[src/rtl/branch_resolve_unit.sv]
// Execute-stage branch resolution: resolves BRANCH/JAL/JALR, issues a redirect to fetch over
// valid/ready, produces the link value and holds a fixed-length flush after each redirect.
module branch_resolve_unit #(
  parameter int unsigned XLEN         = 32,
  parameter int unsigned FLUSH_CYCLES = 2,
  parameter int unsigned CNT_WIDTH    = 16
) (
  input  logic                 i_Clock,
  input  logic                 i_Reset_N,
  input  logic                 i_Valid,
  output logic                 o_Ready,
  input  logic                 i_Is_Branch,
  input  logic                 i_Is_Jal,
  input  logic                 i_Is_Jalr,
  input  logic                 i_Compare_Result,
  input  logic [XLEN-1:0]      i_Pc,
  input  logic [XLEN-1:0]      i_Rs1,
  input  logic [XLEN-1:0]      i_Imm,
  output logic                 o_Redirect_Valid,
  input  logic                 i_Redirect_Ready,
  output logic [XLEN-1:0]      o_Redirect_Pc,
  output logic                 o_Flush,
  output logic                 o_Link_Valid,
  output logic [XLEN-1:0]      o_Link_Value,
  output logic                 o_Misaligned,
  output logic [CNT_WIDTH-1:0] o_Branch_Count,
  output logic [CNT_WIDTH-1:0] o_Taken_Count
);

  localparam int unsigned FcW = (FLUSH_CYCLES > 0) ? $clog2(FLUSH_CYCLES + 1) : 1;
  localparam logic [FcW-1:0] FlushLoad = FcW'(FLUSH_CYCLES);

  typedef enum logic [1:0] {StIdle, StRedirect, StFlush} state_e;

  state_e                state_q, state_d;
  logic [FcW-1:0]        flush_cnt_q, flush_cnt_d;
  logic                  redirect_valid_q, redirect_valid_d;
  logic [XLEN-1:0]       redirect_pc_q, redirect_pc_d;
  logic                  link_valid_q, link_valid_d;
  logic [XLEN-1:0]       link_value_q, link_value_d;
  logic                  misaligned_q, misaligned_d;
  logic [CNT_WIDTH-1:0]  branch_cnt_q, branch_cnt_d;
  logic [CNT_WIDTH-1:0]  taken_cnt_q, taken_cnt_d;

  logic            accept;
  logic            do_jalr, do_jal, do_branch, taken, target_misaligned;
  logic [XLEN-1:0] target_sum, target;

  // Flag priority: JALR over JAL over BRANCH.
  assign do_jalr   = i_Is_Jalr;
  assign do_jal    = ~i_Is_Jalr & i_Is_Jal;
  assign do_branch = ~i_Is_Jalr & ~i_Is_Jal & i_Is_Branch;

  assign target_sum        = (do_jalr ? i_Rs1 : i_Pc) + i_Imm;
  assign target            = {target_sum[XLEN-1:1], target_sum[0] & ~do_jalr};
  assign taken             = do_jalr | do_jal | (do_branch & i_Compare_Result);
  assign target_misaligned = |target[1:0];

  assign o_Ready = (state_q == StIdle);
  assign accept  = i_Valid & o_Ready;

  always_comb begin
    state_d          = state_q;
    flush_cnt_d      = flush_cnt_q;
    redirect_valid_d = redirect_valid_q;
    redirect_pc_d    = redirect_pc_q;
    link_valid_d     = 1'b0;
    link_value_d     = link_value_q;
    misaligned_d     = 1'b0;
    branch_cnt_d     = branch_cnt_q;
    taken_cnt_d      = taken_cnt_q;

    unique case (state_q)
      StIdle: begin
        if (accept) begin
          if (do_jal || do_jalr) begin
            link_valid_d = 1'b1;
            link_value_d = i_Pc + XLEN'(4);
          end
          if (do_branch && (branch_cnt_q != '1)) begin
            branch_cnt_d = branch_cnt_q + CNT_WIDTH'(1);
          end
          if (taken) begin
            if (target_misaligned) begin
              misaligned_d = 1'b1;
            end else begin
              redirect_pc_d    = target;
              redirect_valid_d = 1'b1;
              state_d          = StRedirect;
            end
          end
        end
      end
      StRedirect: begin
        if (i_Redirect_Ready) begin
          redirect_valid_d = 1'b0;
          if (taken_cnt_q != '1) begin
            taken_cnt_d = taken_cnt_q + CNT_WIDTH'(1);
          end
          if (FLUSH_CYCLES == 0) begin
            state_d = StIdle;
          end else begin
            state_d     = StFlush;
            flush_cnt_d = FlushLoad;
          end
        end
      end
      StFlush: begin
        flush_cnt_d = flush_cnt_q - FcW'(1);
        if (flush_cnt_q == FcW'(1)) begin
          state_d = StIdle;
        end
      end
      default: state_d = StIdle;
    endcase
  end

  always_ff @(posedge i_Clock or negedge i_Reset_N) begin
    if (!i_Reset_N) begin
      state_q          <= StIdle;
      flush_cnt_q      <= '0;
      redirect_valid_q <= 1'b0;
      redirect_pc_q    <= '0;
      link_valid_q     <= 1'b0;
      link_value_q     <= '0;
      misaligned_q     <= 1'b0;
      branch_cnt_q     <= '0;
      taken_cnt_q      <= '0;
    end else begin
      state_q          <= state_d;
      flush_cnt_q      <= flush_cnt_d;
      redirect_valid_q <= redirect_valid_d;
      redirect_pc_q    <= redirect_pc_d;
      link_valid_q     <= link_valid_d;
      link_value_q     <= link_value_d;
      misaligned_q     <= misaligned_d;
      branch_cnt_q     <= branch_cnt_d;
      taken_cnt_q      <= taken_cnt_d;
    end
  end

  assign o_Redirect_Valid = redirect_valid_q;
  assign o_Redirect_Pc    = redirect_pc_q;
  assign o_Flush          = (state_q == StFlush);
  assign o_Link_Valid     = link_valid_q;
  assign o_Link_Value     = link_value_q;
  assign o_Misaligned     = misaligned_q;
  assign o_Branch_Count   = branch_cnt_q;
  assign o_Taken_Count    = taken_cnt_q;

endmodule

[config.mk]
export PLATFORM = asap7
export DESIGN_NAME = branch_resolve_unit
export DESIGN_NICKNAME = d
export VERILOG_FILES = /design/src/rtl/branch_resolve_unit.sv
export SDC_FILE = /design/constraint.sdc
export NUM_CORES = 1
export LEC_CHECK = 0
export BUFFER_PORTS_ARGS = -buffer_cell BUFx2_ASAP7_75t_R
export CAP_MARGIN = 20
export CORE_MARGIN = 2
export CORE_UTILIZATION = 51
export CORNER = TC
export DETAILED_ROUTE_END_ITERATION = 12
export PLACE_DENSITY = 0.9
export SLEW_MARGIN = 20
export SYNTH_ARGS = -nofsm -noshare
export SYNTH_HDL_FRONTEND = slang
export SYNTH_SLANG_ARGS = --single-unit
export TNS_END_PERCENT = 100
[constraint.sdc]
# times in ps, capacitances in fF
create_clock -name i_Clock -period 400 [get_ports i_Clock]
set_input_delay 20 -clock i_Clock [delete_from_list [all_inputs] [get_ports i_Clock]]
set_output_delay 20 -clock i_Clock [all_outputs]
set_load 1 [all_outputs]
Word-level counts from Yosys, hierarchy flattened. Index checks and enable logic that the tools add are counted. W data, S select, Z words.

Output and inout bits: 101. Input bits: 104. Flip-flop bits (word level): 103.

Bitwise gates (word level): 11. Reductions and logical operators: 13. Mux-type cells: 20. Eq/ne operators: 10. Add/subtract/negate cells: 5.

Operators by type and width (number): $add A16 B1 Y16 const B (2); $add A32 B3 Y32 const B (1); $add A32 B32 Y32 (1); $mux W32 (1); $ne A16 B16 Y1 const B (2); $mux W1 (11); $mux W2 (5); $reduce_and A5 Y1 (2); $reduce_and A3 Y1 (3); $and A1 B1 Y1 (6); $ne A2 B1 Y1 const B (3); $pmux W2 S3 (1); $eq A2 B1 Y1 const B (2); $ne A2 B2 Y1 const B (2); $pmux W2 S2 (1); $reduce_and A4 Y1 (1); $reduce_bool A2 Y1 (2); $not A1 Y1 (3); $eq A2 B2 Y1 const B (1); $logic_not A2 Y1 (1); $or A1 B1 Y1 (2); $pmux W1 S2 (1); $reduce_and A2 Y1 (1); $reduce_or A2 Y1 (1); other kinds (3) (3).

Longest topological paths before layout.
Word-level depth: 8. Gate-level depth with buffers: 12. Gate-level depth less buffers: 11.

Worst setup path after synthesis. Ideal clock, no wire load.

Path kind: input -> register. From: input port i_Pc[6]. To: register link_value_q[31], in the netlist o_Link_Value[31]. Stages on the path: 10. Slack: 8.3 ps. Arrival time: 372.9 ps. Path through: AND5x2 -> AND5x2 -> AND4x1 -> BUFx6f -> AND3x4 -> AND4x2 -> AND5x2 -> AND3x1 -> XOR2x1 -> OA21x2.

Word-level cells in the longest chain between the ends: 1.

RTL lines: start, declared (line 16) `input logic [XLEN-1:0] i_Pc,`; $add A32 B3 Y32 (line 78) `link_value_d = i_Pc + XLEN'(4);`; end signal, assigned (line 135) `link_value_q <= link_value_d;`; end, declared (line 40) `logic [XLEN-1:0] link_value_q, link_value_d;`.

Every way passes these cells. A chain may end at the register's enable or synchronous reset.

Final worst setup path.
From: register taken_cnt_q[1], in the netlist o_Taken_Count[1]. To: register taken_cnt_q[14], in the netlist o_Taken_Count[14].

Word-level cells in the longest chain between the ends: 2. Elaborated cells between the ends (all ways): 3. Classes of those cells: 1 x add/sub; 1 x eq/ne; 1 x reduce/logical.

RTL lines: start, declared (line 43) `logic [CNT_WIDTH-1:0] taken_cnt_q, taken_cnt_d;`; start signal, assigned (line 138) `taken_cnt_q <= taken_cnt_d;`; branches (longest 2 deep; another with $add A16 B1 Y16).

Parallel ways; which one is timed is not known.

==> metrics.md <==
| Metric | Value |
|---|---|
| Status | complete, no violations |
| Die Ht | about 19 um |
| Final Skew | roughly 4.5 ps |
| Mean post-synth cell area | between 0.1 and 0.15 um2 |
| Synthesized cell area | approximately 110 um2 |
| Number of port buffers | 204 |
| VDD IR-drop max | between 3 and 4 mV |
| Cells after Synth | around 870 |
| Adder-cell area share of the yosys netlist | 3.38% |
| CP Data Required Time | around 450 ps |
| CTS buffer count | 9 |
| Dpl hpwl | approximately 2.5 mm |
| RSZ-0062 raised after global routing | false |
| Critical path peak fanout | 4 |
| Synth top area cells | DFFASRHQNx1, AND2x2, AO21x1 |
| WP data arrival | about 440 ps |
| Pre-Repair DR Iteration Count | 4 |
| Total Nets Final | roughly 1400 |
| CP Class | flop to flop |
| CTS HTree Levels | 3 |
| Initial core utilization | between 50% and 60% |
| Placeable Area | around 220 um2 |
| Worst Tran Pin Value | 216 ps |
| Leak | between 100 and 150 nW |
| Seq/Total Area, Yosys | 34.0% |
| Slew HR | between 30% and 40% |
| DRT Wirelength | ~3.1 mm |
| Asr flop ratio synth | 100% |
| Clock Root Buffer | BUFx4 |
| Setup TNS | 0 ps |
| CTS max path bufs | 2 |
| Gr usage total | between 10% and 20% |
| FMAX | about 2600 MHz |
| Yosys top cell by area | DFFASRHQNx1 |
| DRC viols | 0 |
| Total grt overflow | 0 |
| Post-synthesis compound-gate area fraction | 21.0% |
| First-pass GRT wire length | between 4 and 5 mm |
| Register bit total from synthesis | between 100 and 150 |
| Top FF cell, synth | DFFASRHQNx1 |
| Die area | about 360 um2 |
| Wire length per cell | about 2.2 um |
| Hold WC Path Type | primary input to asynchronous set/reset pin |
| Setup Viol. Count Final | 0 |
| Sink Count | 103 |
| Period utilization | between 90% and 100% |
| Initial DRC count | 262 |
| Synth top area share | 34.0% |
| Post_cts resized | 0 |
| Ys Warns | 1 |
| Vias | approximately 9400 |
| Worst setup EP type | flop |
| Final Max Slew Viols | 0 |
| FF/Latch Area | 39.0 um2 |
| CTS tree | built |
| Clock Latency Late Sink | 69 ps |
| Post-route ant nets | 0 |
| Placer Congestion | 0.607 |
| I/O pin total | between 200 and 250 |
| DR vias/cell | between 6 and 7 |
| Multi-input logic area | approximately 69 um2 |
| Simple-gate share of the synthesized area | between 20% and 30% |
| Minimum clock period | about 390 ps |
| Total of max-cap violations | 0 |
| Pwr dens | around 9700 mW/mm2 |
| XOR/XNOR Fraction of Synth Area | 12.5% |
| Crit path launch type | flop |
| # rows | 54 |
| Worst R2R Setup Slack | about 12 ps |
| Area grow syn2layout | 26.9% |
| Fin util | ~67% |
| Largest family of logic cells by synthesized area | simple AND/OR/NAND/NOR gates |
| Final hold viol count | 0 |
| Vias in the first global route | 8944 |
| Unique masters post-synth | 40 |
| Die width | between 15 and 20 um |
| Layout fillers | approximately 1100 |
| Power, Total | around 1.4 mW |
| Ant diodes | 0 |
| Ratio of cells with drive above 1 in the final layout | 49.3% |
| Largest net degree at the start of global routing | ~60 |
| Clock transition at path regs | 34 ps |
-- logic make-up after synthesis --
kind of cell / after synthesis
XOR/XNOR: 89
other: 1
AND/OR/NAND/NOR: 284
flip-flops: 103
buffers and inverters: 140
AO/OA/AOI/OAI: 227
adder cells (fa/ha/maj): 29
-- per-layer routing --
layer  global-route usage [%]  wire, um  vias up
M7                          0         0        -
M6                          0         0        0
M5                       2.33        95        2
M4                       5.84       516       96
M3                       21.2      1500      699
M2                       19.8       965     5031
M1                          -         -     3588
-- worst max-delay path: stages, from the launching register on --
cell         delay, ps
DFFASRHQNx1         66
OR3x1               39
OR5x1               60
OR5x1               64
OR2x2               33
OR3x1               43
NOR2x1              17
XNOR2x2             38
OAI21x1              8
-- state kept, by name (all words and copies together), names as in the netlist --
| register | cells |
|---|---|
| flush_cnt_q | 2 |
| o_Branch_Count | 16 |
| o_Link_Valid | 1 |
| o_Link_Value | 32 |
| o_Misaligned | 1 |
| o_Redirect_Pc | 32 |
| o_Redirect_Valid | 1 |
| o_Taken_Count | 16 |
| state_q | 2 |
-- cell usage in the layout (no fill, tap or decap), types with 3 or more instances in the layout --
master / n
AND3x1: 32
BUFx2: 259
OAI21x1: 18
AND4x1: 15
OR5x1: 7
OR3x1: 27
XOR2x2: 52
OA21x2: 36
AOI22x1: 5
BUFx4: 9
AND2x2: 132
XNOR2x2: 35
AOI21x1: 21
NOR2x1: 14
AOI221x1: 3
AO22x1: 3
BUFx6f: 4
INVx1: 118
BUFx3: 31
OR2x2: 11
AO21x1: 116
OR4x1: 7
MAJx2: 28
DFFASRHQNx1: 103
AND5x2: 3
NOR3x1: 3
AO31x2: 3
AO221x1: 6
NAND2x1: 29
AOI211x1: 3
OA211x2: 7
TIEHIx1: 103
-- worst paths after layout --
kind                                              start                       endpoint  cells past startpoint
max reg2reg                o_Taken_Count[1]$_DFFE_PN0P_  o_Taken_Count[14]$_DFFE_PN0P_                      8
min reg2reg                o_Link_Value[17]$_DFFE_PN0P_   o_Link_Value[17]$_DFFE_PN0P_                      1
max in group asynchronous                     i_Reset_N    o_Link_Value[9]$_DFFE_PN0P_                      5
min in group i_Clock                           i_Pc[19]   o_Link_Value[19]$_DFFE_PN0P_                      5
max                        o_Taken_Count[1]$_DFFE_PN0P_  o_Taken_Count[14]$_DFFE_PN0P_                      8
min                                           i_Reset_N  o_Taken_Count[13]$_DFFE_PN0P_                      5
-- through the flow --
| step | worst slack [ps] | area [um2] | hold slack [ps] | std cells |
|---|---|---|---|---|
| 4_1_cts | 13.9 | 146 | 2.01 | 1371 |
| 6_report | 11.8 | 146 | 3.44 | 1371 |
| 3_3_place_gp | 11.0 | 139 | 43.3 | 1299 |
| 2_1_floorplan | 8.30 | 119 | -1.16 | 975 |
| 3_5_place_dp | 6.02 | 139 | 45.8 | 1299 |
| 5_1_grt | 3.50 | 146 | 1.46 | 1371 |
-- final cells by class --
type                            instances  area share (%)
Clock buffer                           10           0.771
Clock inverter                          6            1.10
Inverter                              118            3.55
Multi-Input combinational cell        629            47.3
Sequential cell                       103            26.8
Tap cell                              108            2.16
Tie cell                              103            3.10
Timing Repair Buffer                  294            15.2
-- synth_stat cells, types with 5 or more instances --
| library cell | count |
|---|---|
| OR3x1 | 27 |
| NAND2x1 | 29 |
| OR5x1 | 7 |
| DFFASRHQNx1 | 103 |
| MAJx2 | 28 |
| OAI21x1 | 18 |
| OR4x1 | 7 |
| OA211x2 | 7 |
| INVx1 | 118 |
| AOI22x1 | 5 |
| XNOR2x2 | 35 |
| BUFx2 | 21 |
| AND2x2 | 132 |
| AND4x1 | 15 |
| XOR2x2 | 52 |
| AOI21x1 | 21 |
| OA21x2 | 36 |
| AO21x1 | 116 |
| AND3x1 | 32 |
| AO221x1 | 6 |
| OR2x2 | 11 |
| NOR2x1 | 14 |
-- repair_timing --
action                                 CTS  global route
endpoints found under the hold margin   79             0
hold buffers                            56             0
setup buffers                            0             0
-- report_power, final --
group,internal (mW),switching [mW],total (mW)
combinational,0.384,0.331,0.715
sequential,0.444,0.0557,0.500
clock,0.0651,0.127,0.192
total,0.893,0.514,1.41
(Power assumes the default switching activity.)
